`config.mk`:
```
export PLATFORM = asap7
export DESIGN_NAME = fp_serial_mantissa_rounder
export DESIGN_NICKNAME = d
export VERILOG_FILES = /design/src/rtl/fp_serial_mantissa_rounder.sv
export SDC_FILE = /design/constraint.sdc
export NUM_CORES = 1
export LEC_CHECK = 0
export ABC_AREA = 1
export BUFFER_PORTS_ARGS = -buffer_cell BUFx2_ASAP7_75t_R
export CORE_ASPECT_RATIO = 0.8
export CORE_MARGIN = 2
export CORE_UTILIZATION = 62
export CORNER = BC
export CTS_CLUSTER_SIZE = 25
export DETAILED_ROUTE_END_ITERATION = 8
export HOLD_SLACK_MARGIN = 8.0
export PLACE_DENSITY = 0.84
export SETUP_SLACK_MARGIN = 10.0
export SLEW_MARGIN = 20
export SYNTH_ARGS = -nofsm -noshare
export SYNTH_HDL_FRONTEND = slang
export SYNTH_SLANG_ARGS = --single-unit
```
`constraint.sdc`:
```
# times in ps, capacitances in fF
create_clock -name clk_i -period 350 [get_ports clk_i]
set_clock_uncertainty 5 [all_clocks]
set_input_delay 35 -clock clk_i [delete_from_list [all_inputs] [get_ports clk_i]]
set_output_delay 35 -clock clk_i [all_outputs]
set_load 3 [all_outputs]
```
`src/rtl/fp_serial_mantissa_rounder.sv`:
```
// Serial mantissa capture and round-to-nearest-even stage.
// Takes an MSB-first frame of MANT_W mantissa bits followed by guard, round
// and sticky. It rounds the frame and presents a registered result with a
// one-cycle valid pulse. Latency from start to valid is MANT_W+4 cycles.
module fp_serial_mantissa_rounder #(
  parameter int unsigned MANT_W = 24
) (
  input  logic              clk_i,
  input  logic              rst_i,
  input  logic              start_i,
  input  logic              s_in_i,
  output logic              busy_o,
  output logic              valid_o,
  output logic [MANT_W-1:0] mant_out_o,
  output logic              carry_out_o,
  output logic              inexact_o
);

  localparam int unsigned FrameW = MANT_W + 3;
  localparam int unsigned CntW   = $clog2(FrameW + 1);

  typedef enum logic [1:0] {
    StIdle,
    StShift,
    StRound
  } state_e;

  state_e              state_q, state_d;
  logic [CntW-1:0]     cnt_q, cnt_d;
  logic [FrameW-1:0]   frame_q, frame_d;
  logic [MANT_W-1:0]   mant_q, mant_d;
  logic                carry_q, carry_d;
  logic                inexact_q, inexact_d;
  logic                valid_q, valid_d;

  // Rounding datapath, decoded from the complete frame register.
  logic [MANT_W-1:0]   frame_mant;
  logic                guard_bit, round_bit, sticky_bit;
  logic                round_up;
  logic [MANT_W:0]     round_sum;

  // Round-to-nearest-even: a tie (G=1, R=S=0) only rounds up when M is odd.
  always_comb begin
    frame_mant = frame_q[FrameW-1:3];
    guard_bit  = frame_q[2];
    round_bit  = frame_q[1];
    sticky_bit = frame_q[0];
    round_up   = guard_bit & (round_bit | sticky_bit | frame_mant[0]);
    round_sum  = {1'b0, frame_mant} + {{MANT_W{1'b0}}, round_up};
  end

  // Next-state logic for the frame FSM, the bit counter and the result registers.
  always_comb begin
    state_d   = state_q;
    cnt_d     = cnt_q;
    frame_d   = frame_q;
    mant_d    = mant_q;
    carry_d   = carry_q;
    inexact_d = inexact_q;
    valid_d   = 1'b0;

    unique case (state_q)
      StIdle: begin
        if (start_i) begin
          // After FrameW-1 further shifts this bit lands in the MSB.
          frame_d = {{(FrameW-1){1'b0}}, s_in_i};
          cnt_d   = CntW'(1);
          state_d = StShift;
        end
      end

      StShift: begin
        frame_d = {frame_q[FrameW-2:0], s_in_i};
        cnt_d   = cnt_q + CntW'(1);
        if (cnt_q == CntW'(FrameW - 1)) begin
          state_d = StRound;
        end
      end

      StRound: begin
        if (round_sum[MANT_W]) begin
          // Mantissa overflowed: renormalise to 1.000... and flag exponent +1.
          mant_d  = {1'b1, {(MANT_W-1){1'b0}}};
          carry_d = 1'b1;
        end else begin
          mant_d  = round_sum[MANT_W-1:0];
          carry_d = 1'b0;
        end
        inexact_d = guard_bit | round_bit | sticky_bit;
        valid_d   = 1'b1;
        cnt_d     = '0;
        state_d   = StIdle;
      end

      default: begin
        state_d = StIdle;
        cnt_d   = '0;
      end
    endcase
  end

  // State and result registers, all cleared by the asynchronous reset.
  always_ff @(posedge clk_i or posedge rst_i) begin
    if (rst_i) begin
      state_q   <= StIdle;
      cnt_q     <= '0;
      frame_q   <= '0;
      mant_q    <= '0;
      carry_q   <= 1'b0;
      inexact_q <= 1'b0;
      valid_q   <= 1'b0;
    end else begin
      state_q   <= state_d;
      cnt_q     <= cnt_d;
      frame_q   <= frame_d;
      mant_q    <= mant_d;
      carry_q   <= carry_d;
      inexact_q <= inexact_d;
      valid_q   <= valid_d;
    end
  end

  // Outputs come straight from registered state; no input-to-output path.
  always_comb begin
    busy_o      = (state_q != StIdle);
    valid_o     = valid_q;
    mant_out_o  = mant_q;
    carry_out_o = carry_q;
    inexact_o   = inexact_q;
  end

endmodule

```
`asap7_excerpts/config.mk`:
```
# Some lines of asap7/config.mk
# A value set with ?= is a default, which the design's own settings replace.
export DONT_USE_CELLS          = *x1p*_ASAP7* *xp*_ASAP7*
export DONT_USE_CELLS          += SDF* ICG*
export IO_PLACER_H             ?= M4
export IO_PLACER_V             ?= M5
export PLACE_DENSITY ?= 0.60
export MIN_ROUTING_LAYER       ?= M2
export MIN_CLK_ROUTING_LAYER   ?= M4
export MAX_ROUTING_LAYER       ?= M7
```
`asap7_excerpts/tech.lef`:
```
# Some lines of asap7/lef/asap7_tech_1x_201209.lef
LAYER M2
  TYPE ROUTING ;
  DIRECTION HORIZONTAL ;
  WIDTH 0.018 ;
  PITCH 0.045 0.036 ;
END M2
LAYER M3
  TYPE ROUTING ;
  DIRECTION VERTICAL ;
  PITCH 0.036 ;
  WIDTH 0.018 ;
END M3
LAYER M4
  TYPE ROUTING ;
  DIRECTION HORIZONTAL ;
  PITCH 0.048 ;
  WIDTH 0.024 ;
END M4
LAYER M5
  TYPE ROUTING ;
  DIRECTION VERTICAL ;
  PITCH 0.048 ;
  WIDTH 0.024 ;
END M5
LAYER M6
  TYPE ROUTING ;
  DIRECTION HORIZONTAL ;
  PITCH 0.064 ;
  WIDTH 0.032 ;
END M6
LAYER M7
  TYPE ROUTING ;
  DIRECTION VERTICAL ;
  PITCH 0.064 ;
  WIDTH 0.032 ;
  TYPE ROUTING ;
  DIRECTION VERTICAL ;
END M7
# Some lines of asap7/lef/asap7sc7p5t_28_R_1x_220121a.lef
SITE asap7sc7p5t
  CLASS CORE ;
  SIZE 0.054 BY 0.270 ;
END asap7sc7p5t
```
`asap7_excerpts/setRC.tcl`:
```
# Some lines of asap7/setRC.tcl
# kohm/um and fF/um, for estimates until the routed wires are extracted.
set_layer_rc -layer M2 -resistance 4.62311E-02 -capacitance 1.84542E-01
set_layer_rc -layer M3 -resistance 3.63251E-02 -capacitance 1.53955E-01
set_layer_rc -layer M4 -resistance 2.03083E-02 -capacitance 1.89434E-01
set_layer_rc -layer M5 -resistance 1.93005E-02 -capacitance 1.71593E-01
set_layer_rc -layer M6 -resistance 1.18619E-02 -capacitance 1.76146E-01
set_layer_rc -layer M7 -resistance 1.25311E-02 -capacitance 1.47030E-01
set_wire_rc -signal -resistance 3.23151E-02 -capacitance 1.73323E-01
set_wire_rc -clock -resistance 5.13971E-02 -capacitance 1.44549E-01
```
`asap7_excerpts/cells.lib`:
```
/* Excerpt of the cell library that the flow read, with its values unchanged. It holds, for a
   selection of cell families, the type with the most total area after synthesis of the first run.
   It also covers part of the worst setup path after layout of the first run. Delay tables are given
   for some arcs of that path, cut to the rows and columns near its slews and loads. Where several
   tables fit an arc's edges, the slowest sets its delay; tables that set no delay on this path are
   left out. The other tables are samples, cut to their first index points. All files have the units
   and conditions of the first. Everything else is left out. */
/* asap7/lib/NLDM/asap7sc7p5t_AO_RVT_FF_nldm_211120.lib.gz */
library (asap7sc7p5t_AO_RVT_FF_nldm_211120) {
  delay_model : table_lookup;
  capacitive_load_unit (1,ff);
  leakage_power_unit : "1pW";
  time_unit : "1ps";
  voltage_unit : "1V";
  nom_temperature : 0;
  nom_voltage : 0.77;
  operating_conditions (PVT_0P77V_0C) {
    process : 1;
    temperature : 0;
    voltage : 0.77;
  }
  lu_table_template (delay_template_7x7_x1) {
    variable_1 : input_net_transition;
    variable_2 : total_output_net_capacitance;
  }
  cell (AO21x1_ASAP7_75t_R) {
    area : 0.08748;
    pin (Y) {
      direction : output;
      function : "(A1 * A2) + (B)";
      max_capacitance : 46.08;
      timing () {
        related_pin : "B";
        timing_sense : positive_unate;
        timing_type : combinational;
        when : "(!A1 * A2)";
        cell_fall (delay_template_7x7_x1) {
          index_1 ("5, 10, 20, 40, 80, 160, 320");
          index_2 ("0.72, 1.44, 2.88");
          values ( \
            "14.9859, 17.1689, 20.9613", \
            "16.1007, 18.2854, 22.0666", \
            "18.1893, 20.3957, 24.1997", \
            "21.4145, 23.7052, 27.5874", \
            "26.231, 28.6314, 32.6428", \
            "33.7709, 36.3984, 40.5847", \
            "45.2899, 48.1824, 52.787" \
          );
        }
      }
    }
    pin (A1) {
      direction : input;
      capacitance : 0.620008;
    }
    pin (A2) {
      direction : input;
      capacitance : 0.634173;
    }
    pin (B) {
      direction : input;
      capacitance : 0.634463;
    }
  }
  cell (AO32x1_ASAP7_75t_R) {
    area : 0.11664;
    leakage_power () {
      value : 81.0493;
    }
    pin (Y) {
      direction : output;
      function : "(A1 * A2 * A3) + (B1 * B2)";
      max_capacitance : 46.08;
    }
    pin (A1) {
      direction : input;
      capacitance : 0.555933;
    }
    pin (A2) {
      direction : input;
      capacitance : 0.469737;
    }
    pin (A3) {
      direction : input;
      capacitance : 0.517448;
    }
    pin (B1) {
      direction : input;
      capacitance : 0.485909;
    }
    pin (B2) {
      direction : input;
      capacitance : 0.443089;
    }
  }
}
/* asap7/lib/NLDM/asap7sc7p5t_INVBUF_RVT_FF_nldm_220122.lib.gz */
library (asap7sc7p5t_INVBUF_RVT_FF_nldm_211120) {
  lu_table_template (delay_template_7x7_x1) {
    variable_1 : input_net_transition;
    variable_2 : total_output_net_capacitance;
  }
  cell (INVx1_ASAP7_75t_R) {
    area : 0.04374;
    leakage_power () {
      value : 32.6162;
    }
    pin (Y) {
      direction : output;
      function : "!A";
      max_capacitance : 46.08;
      timing () {
        related_pin : "A";
        timing_sense : negative_unate;
        timing_type : combinational;
        cell_fall (delay_template_7x7_x1) {
          index_1 ("10, 20");
          index_2 ("11.52, 23.04");
          values ( \
            "31.2557, 57.8164", \
            "34.4354, 61.0358" \
          );
        }
      }
    }
    pin (A) {
      direction : input;
      capacitance : 0.683716;
    }
  }
}
/* asap7/lib/NLDM/asap7sc7p5t_OA_RVT_FF_nldm_211120.lib.gz */
library (asap7sc7p5t_OA_RVT_FF_nldm_211120) {
  lu_table_template (delay_template_7x7_x1) {
    variable_1 : input_net_transition;
    variable_2 : total_output_net_capacitance;
  }
  cell (OAI21x1_ASAP7_75t_R) {
    area : 0.11664;
    pin (Y) {
      direction : output;
      function : "(!A1 * !A2) + (!B)";
      max_capacitance : 46.08;
      timing () {
        related_pin : "B";
        timing_sense : negative_unate;
        timing_type : combinational;
        when : "(!A1 * A2)";
        cell_rise (delay_template_7x7_x1) {
          index_1 ("10, 20, 40");
          index_2 ("0.72, 1.44");
          values ( \
            "5.77036, 7.0775", \
            "7.50921, 9.28714", \
            "9.86958, 12.2873" \
          );
        }
      }
    }
    pin (A1) {
      direction : input;
      capacitance : 1.23921;
    }
    pin (A2) {
      direction : input;
      capacitance : 1.07892;
    }
    pin (B) {
      direction : input;
      capacitance : 1.37889;
    }
  }
}
/* asap7/lib/NLDM/asap7sc7p5t_SIMPLE_RVT_FF_nldm_211120.lib.gz */
library (asap7sc7p5t_SIMPLE_RVT_FF_nldm_250407) {
  lu_table_template (delay_template_7x7) {
    variable_1 : input_net_transition;
    variable_2 : total_output_net_capacitance;
  }
  cell (NOR2x1_ASAP7_75t_R) {
    area : 0.08748;
    cell_leakage_power : 45.8729;
    leakage_power () {
      value : 45.8729;
    }
    pin (Y) {
      direction : output;
      function : "(!A * !B)";
      max_capacitance : 46.08;
    }
    pin (A) {
      direction : input;
      capacitance : 1.08944;
    }
    pin (B) {
      direction : input;
      capacitance : 1.10419;
    }
  }
  cell (NOR2x2_ASAP7_75t_R) {
    area : 0.1458;
    pin (Y) {
      direction : output;
      function : "(!A * !B)";
      max_capacitance : 92.16;
      timing () {
        related_pin : "B";
        timing_sense : negative_unate;
        timing_type : combinational;
        cell_rise (delay_template_7x7) {
          index_1 ("40, 80");
          index_2 ("1.44, 2.88");
          values ( \
            "11.6423, 15.2468", \
            "14.76, 19.5049" \
          );
        }
      }
    }
    pin (A) {
      direction : input;
      capacitance : 2.10831;
    }
    pin (B) {
      direction : input;
      capacitance : 2.22658;
    }
  }
}
/* asap7/lib/NLDM/asap7sc7p5t_SEQ_RVT_FF_nldm_220123.lib */
library (asap7sc7p5t_SEQ_RVT_FF_nldm_220123) {
  lu_table_template (delay_template_7x7) {
    variable_1 : input_net_transition;
    variable_2 : total_output_net_capacitance;
  }
  power_lut_template (passive_power_template_7x1) {
    variable_1 : input_transition_time;
  }
  cell (DFFASRHQNx1_ASAP7_75t_R) {
    area : 0.37908;
    leakage_power () {
      value : 190.671;
    }
    pin (QN) {
      direction : output;
      function : "IQN";
      max_capacitance : 46.08;
      timing () {
        related_pin : "CLK";
        timing_sense : non_unate;
        timing_type : rising_edge;
        cell_rise (delay_template_7x7) {
          index_1 ("10, 20, 40");
          index_2 ("5.76, 11.52");
          values ( \
            "57.5094, 74.0094", \
            "60.2201, 76.7139", \
            "64.1477, 80.6348" \
          );
        }
      }
    }
    pin (CLK) {
      direction : input;
      capacitance : 0.503152;
      internal_power () {
        when : "(!D * !RESETN * !SETN * !QN)";
        rise_power (passive_power_template_7x1) {
          index_1 ("5, 10");
          values ( \
            "0.3345, 0.32966" \
          );
        }
      }
    }
    pin (D) {
      direction : input;
      capacitance : 0.623429;
    }
    pin (RESETN) {
      direction : input;
      capacitance : 0.802909;
    }
    pin (SETN) {
      direction : input;
      capacitance : 1.16446;
    }
    ff (IQN,IQNN) {
      clear : "!SETN";
      clocked_on : "CLK";
      next_state : "!D";
      preset : "!RESETN";
    }
  }
}
```
Yosys cells after proc, flatten, opt, wreduce, memory -nomap -nowiden --
Cells that the tools add are included.
Word-level totals: register bits after elaboration 61, latch bits 0, bits in writable memories 0, bits in read-only memories 0, bits of input ports 4, memories 0
Cells by class: add/subtract/negate cells 2, multiply operators 0, divide/modulo/power cells 0, $lt $le $gt $ge 0, eq/ne operators 5, shifts and indexed selects 0, mux-type cells 10, bitwise gates (word level) 5, reductions and logical operators 5
Operators by type and width (number):
- case mux 27 bit (2 select lines) | 1
- 2-to-1 mux 27 bit | 1
- adder 24 x 1 -> 25 bit | 1
- 2-to-1 mux 24 bit | 1
- case mux 5 bit (2 select lines) | 1
- adder 5 x 1 -> 5 bit, second input constant | 1
- == test 5 bit, second input constant | 1
- 2-to-1 mux 5 bit | 1
- 2-to-1 mux 2 bit | 2
- != test 2 bit, second input constant | 2
- OR 1 bit | 4
- case mux 2 bit (2 select lines) | 1
- AND reduction 2 bit | 2
- nonzero test 2 bit | 2
- == test 2 x 1 -> 1 bit, second input constant | 1
- == test 2 bit, second input constant | 1
- zero test 2 bit | 1
- 2-to-1 mux 1 bit | 2
- bitwise AND 1 bit | 1

Depth between registers and ports, before layout --
Gate-level depths: netlist of the first run.
word-level depth 5, mapped depth 8, mapped depth without buffers 8

Least setup slack after synthesis of the first run --
OpenSTA, ideal clock, no wires.
path type register -> register, from register frame_q[2], to register mant_q[9], in the netlist mant_out_o[9], arrival time 162.5 ps, data required time 329.9 ps, slack 167.4 ps, stages on the path, launching flop included 7, buffers on the path 0, clock period less this slack 182.6 ps, path through DFFASRHQNx1 > NOR2x2 > NAND3x1 > NOR2x2 > AND2x4 > XOR2x1 > AOI21x1
On the way: longest elaborated chain between the ends 3
Ends and longest elaborated chain:
- start, declared | RTL line 30 | logic [FrameW-1:0] frame_q, frame_d;
- start signal, assigned | RTL line 115 | frame_q <= frame_d;
- bitwise AND 1 bit | RTL line 48 | round_up = guard_bit & (round_bit | sticky_bit | frame_mant[0]);
- adder 24 x 1 -> 25 bit | RTL line 49 | round_sum = {1'b0, frame_mant} + {{MANT_W{1'b0}}, round_up};
- 2-to-1 mux 24 bit | RTL line 81 | if (round_sum[MANT_W]) begin
- end signal, assigned | RTL line 116 | mant_q <= mant_d;
- end, declared | RTL line 31 | logic [MANT_W-1:0] mant_q, mant_d;
Every way passes these cells. A chain may end at the register's enable or synchronous reset.

Final worst setup path of the first run --
from register state_q[0], to register mant_q[3], in the netlist mant_out_o[3]
On the way: longest elaborated chain between the ends 1
Ends and longest elaborated chain:
- start, declared | RTL line 28 | state_e state_q, state_d;
- start signal, assigned | RTL line 105 | state_q <= StIdle;
- start signal, assigned | RTL line 113 | state_q <= state_d;
- == test 2 bit | RTL line 62 | unique case (state_q)
Every way passes these cells.

The excerpt's cells in the synthesized netlist of the first run --
Instances and area:
- DFFASRHQNx1 | number 61, total area 23.124 sq um
- AO32x1 | number 28, total area 3.266 sq um
- INVx1 | number 69, total area 3.018 sq um
- NOR2x1 | number 30, total area 2.624 sq um
- AO21x1 | number 27, total area 2.362 sq um
- OAI21x1 | number 14, total area 1.633 sq um
- NOR2x2 | number 9, total area 1.312 sq um
- other types (23) | number 93, total area 10.425 sq um
- total | number 331, total area 47.764 sq um

Cell delays on the worst setup path of the routed design of the first run --
With extracted wires. A load is pins plus wire; the timer also models wire resistance, so a delay can differ from the table's value at that load.
Start of the path: path type register -> register, clock arrival at the launching flip-flop 44.7 ps
Arcs:
- DFFASRHQNx1 | pins CLK->QN, edges rise->rise, wire delay to the input 0.0 ps, input slew 21.3 ps, output load 10.39 fF, arc delay 73.2 ps, output arrival 117.9 ps
- INVx4 | pins A->Y, edges rise->fall, wire delay to the input 0.9 ps, input slew 73.5 ps, output load 18.79 fF, arc delay 27.7 ps, output arrival 146.4 ps
- NOR2x2 | pins B->Y, edges fall->rise, wire delay to the input 2.8 ps, input slew 46.1 ps, output load 1.44 fF, arc delay 12.1 ps, output arrival 161.3 ps
- INVx1 | pins A->Y, edges rise->fall, wire delay to the input 0.0 ps, input slew 15.4 ps, output load 15.39 fF, arc delay 39.6 ps, output arrival 200.9 ps
- AO21x1 | pins B->Y, edges fall->fall, wire delay to the input 3.0 ps, input slew 84.6 ps, output load 0.68 fF, arc delay 26.5 ps, output arrival 230.5 ps
- AO21x1 | pins B->Y, edges fall->fall, wire delay to the input 0.0 ps, input slew 8.4 ps, output load 1.43 fF, arc delay 17.9 ps, output arrival 248.4 ps
- OAI21x1 | pins B->Y, edges fall->rise, wire delay to the input 0.1 ps, input slew 11.2 ps, output load 0.70 fF, arc delay 5.9 ps, output arrival 254.4 ps
End of the path: arrival time 254.4 ps, data required time 376.9 ps, slack 122.5 ps

==> out/metrics.cfg, run 1 <==
[run_status]
status = finished, final reports clean

[setup_path]
crit_fanout = 27
slowest_stage = DFFASRHQNx1
start_kind = flop
crit_chain = INVx4 -> NOR2x2 -> INVx1 -> AO21x1 -> AO21x1 -> OAI21x1
worstSetupEndpointType = flop
crit_required_ps = 377
reg2reg_depth = 6
r2r_end = mant_out_o[3]$_DFFE_PP0P_
path_class = reg -> reg
critical-path-max-stage-delay_ps = 73
crit_top_cell = AO21x1
arrival_ps = 254
worst-r2r-setup-slack_ps = 122
reg2reg_from = state_q[0]$_DFFE_PP0P_

[cts]
cts_setup_buffers = 0
cts_buffer_depth = 2
root_buffer = BUFx2
clk_latency_ps = 46
cts_buffers = 9
clkSinkCount = 61
clk_pin_slew_ps = 21
cts_hold_buf = 3
cts_tree = built
cts_resized = 0
cts_htree_levels = 3

[place]
io_buffers = 31
hpwl_um = 585
place.gp.congestion = 0.576
dp.cells = 469

[cells_and_area]
multi_input_area_um2 = 20.4
final_cell_mix = 69 x INVx1, 61 x DFFASRHQNx1, 61 x TIEHIx1
fin_util_pct = 75.5
nNetsFinal = 431
final_common_cell = INVx1
layout-drive-gt1-share_pct = 19.4
stdcell_count = 488
seqCellArea_um2 = 23.1
area_growth_pct = 16.1
num-fill-cells = 364
num_antenna_cells = 0

[pwr]
total_power_uw = 864
p_int_uw = 524
clockPowerShare_pct = 22.4
p_leak_nw = 23.8
pwr-share-seq_pct = 44.3
ir_worst_vdd_mv = 3.79
combPwrFrac_pct = 33.3
p_sw_share_pct = 39.4
powerDensity_nw_per_um2 = 15600
power.switching_uw = 340

[detailed_routing]
vias_per_cell = 6.57
wl_um = 791
post_drt_wl_per_cell_um = 1.62
ant_nets = 0
via_count = 3204
wl_m4_um = 99
wl_m3_um = 372
wl_m2_um = 302
drt_iter0_markers = 77
drt_first_pass_iters = 4
drc = 0

[synth]
yosysTopAreaCell = DFFASRHQNx1
ys_ff_latch = 61
ys_types = 30
synth_top_area_share_pct = 48.4
synth_area_leaders = DFFASRHQNx1 48%, AO32x1 6.8%, INVx1 6.3%
synthCells = 331
synth.cell_area_um2 = 47.8
synth_warnings = 1
yosysSeqAreaShare_pct = 48.4
synth_area_per_cell_um2 = 0.144

[sta]
fin_crit_ps = 228
final-setup-viol-count = 0
fmax_mhz = 4400
finalCritPeriodShare_pct = 65.0
hold_viol_final = 0
worst_slew_pin_slew_ps = 142
slew_viol_final = 0
rsz0062_at_grt = false
relSlewSlack_pct = 55.5
fin_tns_setup_ps = 0

[global_routing]
grt_max_degree = 62
grt_pass1_vias = 2807
grt_usage_pct = 6.21
grt_pass1_wl_um = 1340
gr-total-overflow = 0

[worst_hold_path]
whs_path_depth = 4
min_to = state_q[0]$_DFFE_PP0P_
hp-start = start_i
hold_class = in -> reg

[run]
maxCapViolCount = 0

[die]
coreArea_um2 = 73.5
die_w_um = 13.8
ios = 32
die_area_um2 = 164
num_rows = 28
initial_core_util_pct = 65.0
die_y_um = 11.9

logic make-up (layout without fill, tap and decap cells):
group                  count (synthesis)  in the layout  synth area share, %
flip-flops                            61             61                 48.4
AO/OA/AOI/OAI                         87             87                 19.7
XOR/XNOR                               9              9                 3.17
other                                  1             61               0.0916
buffers and inverters                 85            126                 8.88
AND/OR/NAND/NOR                       88             88                 19.7
flip-flops by register name (all words and copies together), names as in the netlist:
signal / count
inexact_o: 1
frame_q: 27
carry_out_o: 1
cnt_q: 5
mant_out_o: 24
valid_o: 1
state_q: 2
area by class of cell:
| type | count | area share, % |
|---|---|---|
| clock inverters | 2 | 0.289 |
| flip-flops and latches | 61 | 41.7 |
| inverters | 73 | 5.92 |
| clock buffers | 14 | 2.68 |
| multi-input cells | 184 | 36.7 |
| tie cells | 61 | 4.81 |
| well taps | 56 | 2.95 |
| repair buffers | 37 | 4.94 |
worst max-delay path by stage:
stage | startpoint | end | slack (ps) | cells after the start
after floorplan | frame_q[2]$_DFFE_PP0P_ | mant_out_o[9]$_DFFE_PP0P_ | 167 | 6
after global placement | state_q[0]$_DFFE_PP0P_ | mant_out_o[3]$_DFFE_PP0P_ | 131 | 6
after detailed placement | state_q[0]$_DFFE_PP0P_ | mant_out_o[3]$_DFFE_PP0P_ | 126 | 6
after CTS | state_q[0]$_DFFE_PP0P_ | mant_out_o[3]$_DFFE_PP0P_ | 123 | 6
after global routing | state_q[0]$_DFFE_PP0P_ | mant_out_o[3]$_DFFE_PP0P_ | 114 | 6
final | state_q[0]$_DFFE_PP0P_ | mant_out_o[3]$_DFFE_PP0P_ | 122 | 6
worst max-delay path, delay by kind of cell (launching register included):
| family | cells | cell delay (ps) |
|---|---|---|
| buffers and inverters | 2 | 67 |
| AOI/OAI and AO/OA | 3 | 50 |
| and+or+nand+nor | 1 | 12 |
| DFF | 1 | 73 |
power by group through the flow:
stage,Sequential (mW),Clock [mW],Combinational (mW)
detailed placement,0.389,0,0.286
global route,0.387,0.205,0.302
finish,0.382,0.193,0.288
CTS,0.382,0.195,0.287
floorplan,0.376,0,0.260
global placement,0.387,0,0.281
cells in the mapped netlist:
library cell,count
NAND3x1,8
NAND2x1,20
AND3x1,6
BUFx3,3
AO32x1,28
AND4x1,3
NAND3x2,1
AOI21x1,10
NAND2x2,3
AO21x2,1
NOR2x1,30
OAI22x1,2
BUFx2,8
NOR3x1,1
INVx1,69
OAI21x1,14
AO22x1,3
INVx4,1
INVx2,3
OR2x2,1
AND2x4,2
XOR2x2,4
AND2x2,4
BUFx4f,1
NOR2x2,9
TIEHIx1,1
XOR2x1,5
OA21x2,2
AO21x1,27
DFFASRHQNx1,61
per-layer routing:
metal,vias up,global-route usage [%],share of wire (%)
M1,1201,-,-
M2,1719,15.3,38
M3,254,11.2,47
M4,30,2.38,13
M5,0,1.67,2.0
M6,0,0,0
M7,-,0,0
through the flow:
stage               hold slack, ps  worst slack [ps]  instance area (µm²)
floorplan                     31.9               167                 50.4
global placement              33.4               131                 53.6
detailed placement            33.2               126                 53.6
CTS                           12.2               123                 55.4
global route                  9.86               114                 55.4
finish                        13.1               122                 55.4
(Power assumes the default switching activity.)
==> run 2, diff against run 1 <==
CORE_UTILIZATION = 60   (was 62)
PLACE_DENSITY = 0.82   (was 0.84)
clock period = 230 ps   (was 350 ps; I/O delays follow)
==> out/metrics.cfg, run 2 (synthesis results as in run 1) <==
[cells_and_area]
layout-drive-gt1-share_pct = 20.7  ; was 19.4%
seqCellArea_um2 = 23.1  ; unchanged
final_cell_mix = 69 x INVx1, 61 x DFFASRHQNx1, 61 x TIEHIx1  ; unchanged
area_growth_pct = 17.4  ; was 16.1%
fin_util_pct = 75.0  ; was 75.5%
num-fill-cells = 378  ; was 364
final_common_cell = INVx1  ; unchanged
nNetsFinal = 438  ; was 431
multi_input_area_um2 = 20.4  ; unchanged
stdcell_count = 495  ; was 488
largest_reg_flops = 27  ; unchanged
top_register = frame_q  ; unchanged
num_antenna_cells = 0  ; unchanged

[sta]
setup_ws_ps = 30.8  ; was 122 ps
worst_slew_pin_slew_ps = 155  ; was 142 ps
relSlewSlack_pct = 51.6  ; was 55.5%
fin_crit_ps = 199  ; was 228 ps
finalCritPeriodShare_pct = 86.6  ; was 65.0%
fin_tns_setup_ps = 0  ; unchanged
final-setup-viol-count = 0  ; unchanged
hold_viol_final = 0  ; unchanged
fmax_mhz = 5020  ; was 4400 MHz
slew_viol_final = 0  ; unchanged
rsz0062_at_grt = false  ; unchanged

[die]
die_w_um = 14.0  ; was 13.8 µm
die_area_um2 = 167  ; was 164 µm²
num_rows = 28  ; unchanged
die_y_um = 12.0  ; was 11.9 µm
ios = 32  ; unchanged
initial_core_util_pct = 63.9  ; was 65.0%
coreArea_um2 = 74.7  ; was 73.5 µm²

[setup_path]
worst-r2r-setup-slack_ps = 31  ; was 122 ps
arrival_ps = 226  ; was 254 ps
crit_chain = INVx4 -> NOR2x2 -> BUFx3 -> AND2x2 -> AO22x1  ; was INVx4 -> NOR2x2 -> INVx1 -> AO21x1 -> AO21x1 -> OAI21x1
crit_required_ps = 256  ; was 377 ps
startpoint = state_q[0]$_DFFE_PP0P_  ; unchanged
critical-path-max-stage-delay_ps = 53  ; was 73 ps
crit_fanout = 32  ; was 27
r2r_end = mant_out_o[4]$_DFFE_PP0P_  ; was mant_out_o[3]$_DFFE_PP0P_
slowest_stage = DFFASRHQNx1  ; unchanged
reg2reg_from = state_q[0]$_DFFE_PP0P_  ; unchanged
worstSetupEndpointType = flop  ; unchanged
reg2reg_depth = 5  ; was 6
path_class = reg -> reg  ; unchanged
start_kind = flop  ; unchanged

[pwr]
total_power_mw = 1.33  ; was 864 µW
powerDensity_nw_per_um2 = 23800  ; was 15,600 nW/µm²
p_leak_nw = 24.4  ; was 23.8 nW
ir_worst_vdd_mv = 6.85  ; was 3.79 mV

[cts]
cts_htree_levels = 3  ; unchanged
clkSinkCount = 61  ; unchanged
cts_buffer_depth = 2  ; unchanged
root_buffer = BUFx2  ; unchanged
clk_pin_slew_ps = 21  ; about the same
cts_tree = built  ; unchanged
cts_buffers = 9  ; unchanged
clk_latency_ps = 46  ; about the same

[place]
io_buffers = 31  ; unchanged
hpwl_um = 619  ; was 585 µm
dp.cells = 473  ; was 469
preCtsSetupSlack_ps = 37.6  ; was 126 ps
place.gp.congestion = 0.610  ; was 0.576

[global_routing]
gr-total-overflow = 0  ; unchanged
grt_usage_pct = 6.03  ; was 6.21%
grt_max_degree = 62  ; unchanged
grt_pass1_vias = 2767  ; was 2,807
grt_pass1_wl_um = 1340  ; about the same

[worst_hold_path]
min_to = state_q[0]$_DFFE_PP0P_  ; unchanged
whs_path_depth = 5  ; was 4
hp-start = start_i  ; unchanged
hold_class = in -> reg  ; unchanged

[run]
maxCapViolCount = 0  ; unchanged

[detailed_routing]
wl_m3_um = 381  ; was 372 µm
wl_m4_um = 87  ; was 99 µm
ant_nets = 0  ; unchanged
wl_um = 818  ; was 791 µm
drc = 0  ; unchanged
via_count = 3196  ; was 3,204
drt_iter0_markers = 112  ; was 77
drt_first_pass_iters = 4  ; unchanged
post_drt_wl_per_cell_um = 1.65  ; was 1.62 µm
wl_m2_um = 334  ; was 302 µm
vias_per_cell = 6.46  ; was 6.57

[run_status]
status = finished, final reports clean  ; unchanged

run 2: per-stage QoR:
step           hold WS (ps)  cell area, µm²
3_5_place_dp           33.5            53.9
6_report               14.6            56.1
3_3_place_gp           33.4            53.9
5_1_grt                12.9            56.1
2_1_floorplan          22.9            50.4
4_1_cts                10.9            56.0
run 2: power by group:
group | switching [mW] | internal (mW) | leakage [nW] | total (mW)
logic | 0.266 | 0.188 | 16.2 | 0.454
clock network | 0.143 | 0.159 | 1.29 | 0.302
registers | 0.112 | 0.465 | 6.89 | 0.577
total | 0.521 | 0.812 | 24.4 | 1.33
run 2: timing repair:
| item | CTS | global route |
|---|---|---|
| hold buffers | 5 | 1 |
| setup buffers | 0 | 0 |
| resized for setup | 0 | 0 |
| endpoints found under the hold margin | 5 | 3 |
run 2: cell type report:
class | count | share of cell area (%)
multi-input combinational | 184 | 36.3
tap | 56 | 2.91
sequential | 61 | 41.2
timing repair buffer | 44 | 5.90
inverter | 73 | 5.85
tie | 61 | 4.76
clock inverter | 2 | 0.260
clock buffer | 14 | 2.76
run 2: how the worst max path moves through the flow:
stage | end | depth (start not counted)
6_report | mant_out_o[4]$_DFFE_PP0P_ | 5
5_1_grt | mant_out_o[18]$_DFFE_PP0P_ | 8
2_1_floorplan | mant_out_o[9]$_DFFE_PP0P_ | 6
3_5_place_dp | mant_out_o[18]$_DFFE_PP0P_ | 8
4_1_cts | busy_o | 3
3_3_place_gp | mant_out_o[14]$_DFFE_PP0P_ | 6
run 2: layer usage:
layer  vias to the layer above  track usage, %  part of all wire [%]
M1                        1216               -                     -
M2                        1753            15.2                    41
M6                           0               0                     0
M4                          24            2.34                    11
M7                           -               0                     0
M3                         203            10.7                    47
M5                           0            1.40                   1.7
run 2: critical path: cells and delay by family (launching register included):
kind,cells,cell delay (ps)
buf+inv,2,59
flops,1,53
simple gates,2,37
compound gates,1,15
==> run 3, diff against run 2 <==
CORE_UTILIZATION = 45   (was 60)
PLACE_DENSITY = default   (was 0.82)
==> out/metrics.cfg, run 3 (synthesis results as in run 1) <==
[run]
maxCapViolCount = 0  ; unchanged

[pwr]
total_power_mw = 1.36  ; was 1.33 mW
p_leak_nw = 24.5  ; was 24.4 nW
ir_worst_vdd_mv = 4.72  ; was 6.85 mV
powerDensity_nw_per_um2 = 24100  ; was 23,800 nW/µm²

[sta]
fmax_mhz = 5090  ; was 5020 MHz
worst_slew_pin_slew_ps = 161  ; was 155 ps
fin_tns_setup_ps = 0  ; unchanged
fin_crit_ps = 196  ; was 199 ps
slew_viol_final = 0  ; unchanged
hold_viol_final = 0  ; unchanged
finalCritPeriodShare_pct = 85.4  ; was 86.6%
rsz0062_at_grt = false  ; unchanged
final-setup-viol-count = 0  ; unchanged
relSlewSlack_pct = 49.8  ; was 51.6%

[setup_path]
arrival_ps = 222  ; was 226 ps
slowest_stage = DFFASRHQNx1  ; unchanged
crit_chain = NOR2x2 -> NAND3x1 -> NOR2x2 -> AND2x4 -> XOR2x1 -> AOI21x1  ; was INVx4 -> NOR2x2 -> BUFx3 -> AND2x2 -> AO22x1
path_class = reg -> reg  ; unchanged
reg2reg_from = frame_q[2]$_DFFE_PP0P_  ; was state_q[0]$_DFFE_PP0P_
crit_buf_inv = 0  ; was 2
critical-path-max-stage-delay_ps = 55  ; was 53 ps
r2r_end = mant_out_o[9]$_DFFE_PP0P_  ; was mant_out_o[4]$_DFFE_PP0P_
reg2reg_depth = 6  ; was 5
worstSetupEndpointType = flop  ; unchanged
start_kind = flop  ; unchanged
crit_fanout = 6  ; was 32
crit_top_cell = NOR2x2
worst-r2r-setup-slack_ps = 34  ; was 31 ps
critPathTopFamily = simple AND/OR/NAND/NOR gates  ; was buffers and inverters
crit_required_ps = 256  ; about the same

[cells_and_area]
top_register = frame_q  ; unchanged
final_common_cell = INVx1  ; unchanged
final_cell_mix = 69 x INVx1, 61 x DFFASRHQNx1, 61 x TIEHIx1  ; unchanged
num_antenna_cells = 0  ; unchanged
area_growth_pct = 18.0  ; was 17.4%
nNetsFinal = 437  ; was 438
layout-drive-gt1-share_pct = 20.2  ; was 20.7%
largest_reg_flops = 27  ; unchanged

[cts]
cts_buffer_depth = 2  ; unchanged
cts_htree_levels = 3  ; unchanged
clk_pin_slew_ps = 14  ; was 21 ps
clkSinkCount = 61  ; unchanged
root_buffer = BUFx4  ; was BUFx2
cts_tree = built  ; unchanged
cts_resized = 0  ; unchanged
clk_latency_ps = 46  ; about the same
cts_buffers = 9  ; unchanged

[global_routing]
grt_usage_pct = 5.17  ; was 6.03%
grt_pass1_vias = 2806  ; was 2,767
grt_pass1_wl_um = 1390  ; was 1340 µm
gr-total-overflow = 0  ; unchanged
grt_max_degree = 62  ; unchanged

[die]
coreArea_um2 = 102  ; was 74.7 µm²
die_y_um = 13.2  ; was 12.0 µm
die_area_um2 = 205  ; was 167 µm²
initial_core_util_pct = 46.8  ; was 63.9%
ios = 32  ; unchanged
num_rows = 33  ; was 28
die_w_um = 15.5  ; was 14.0 µm

[place]
place.gp.congestion = 0.551  ; was 0.610
io_buffers = 31  ; unchanged
hpwl_um = 623  ; was 619 µm

[detailed_routing]
drt_first_pass_iters = 3  ; was 4
wl_um = 837  ; was 818 µm
post_drt_wl_per_cell_um = 1.67  ; was 1.65 µm
wl_m2_um = 396  ; was 334 µm
drc = 0  ; unchanged
ant_nets = 0  ; unchanged
drt_iter0_markers = 94  ; was 112
vias_per_cell = 6.11  ; was 6.46
wl_m3_um = 366  ; was 381 µm
wl_m4_um = 57  ; was 87 µm
via_count = 3069  ; was 3,196

[worst_hold_path]
hold_class = in -> reg  ; unchanged
whs_path_depth = 5  ; unchanged
min_to = state_q[0]$_DFFE_PP0P_  ; unchanged
hp-start = start_i  ; unchanged

[run_status]
status = finished, final reports clean  ; unchanged

## run 3: layout make-up
class / instances / area, µm²
Clock buffer: 14 / 1.81
Inverter: 73 / 3.28
Sequential cell: 61 / 23.1
Multi-Input combinational cell: 184 / 20.4
Tie cell: 61 / 2.67
Timing Repair Buffer: 43 / 3.22
Tap cell: 66 / 1.92
Fill cell: 569 / 45.6
## run 3: worst max path at each step
stage / to / from / slack, ps / cells past startpoint
after floorplan: mant_out_o[9]$_DFFE_PP0P_ / frame_q[2]$_DFFE_PP0P_ / 47 / 6
after global placement: mant_out_o[14]$_DFFE_PP0P_ / frame_q[15]$_DFFE_PP0P_ / 40 / 6
after detailed placement: mant_out_o[9]$_DFFE_PP0P_ / frame_q[2]$_DFFE_PP0P_ / 38 / 6
after CTS: mant_out_o[9]$_DFFE_PP0P_ / frame_q[2]$_DFFE_PP0P_ / 34 / 6
after global routing: mant_out_o[9]$_DFFE_PP0P_ / frame_q[2]$_DFFE_PP0P_ / 27 / 6
final: mant_out_o[9]$_DFFE_PP0P_ / frame_q[2]$_DFFE_PP0P_ / 34 / 6
## run 3: repair_timing
item | CTS | global route
endpoints found under the hold margin | 5 | 1
setup buffers | 0 | 0
hold buffers | 5 | 1
## run 3: layer usage
| metal | vias to the layer above | track usage, % | share of wire, % |
|---|---|---|---|
| M1 | 1214 | - | - |
| M7 | - | 0 | 0 |
| M4 | 25 | 1.94 | 6.8 |
| M6 | 0 | 0 | 0 |
| M5 | 0 | 1.54 | 2.0 |
| M2 | 1691 | 13.2 | 47 |
| M3 | 139 | 8.80 | 44 |
## run 3: where the power goes
| part | total, mW | internal, mW | switching [mW] |
|---|---|---|---|
| registers | 0.578 | 0.468 | 0.110 |
| clock network | 0.329 | 0.195 | 0.134 |
| logic | 0.452 | 0.188 | 0.264 |
## run 3: stage by stage
stage | area, µm² | setup slack [ps] | util [%] | hold WS [ps] | instances
final | 56.4 | 33.6 | 55.3 | 15.1 | 502
after global routing | 56.4 | 27.3 | 55.3 | 13.8 | 502
after CTS | 56.3 | 33.9 | 55.2 | 12.6 | 501
after detailed placement | 54.1 | 38.1 | 53.1 | 33.4 | 482
after global placement | 54.1 | 39.8 | 53.1 | 33.6 | 482
after floorplan | 50.4 | 47.4 | - | 22.9 | 391
## run 3: worst reg2reg max path, stage by stage, from the launching register on
cell	delay (ps)
DFFASRHQNx1	55
NOR2x2	21
NAND3x1	24
NOR2x2	24
AND2x4	23
XOR2x1	18
AOI21x1	11
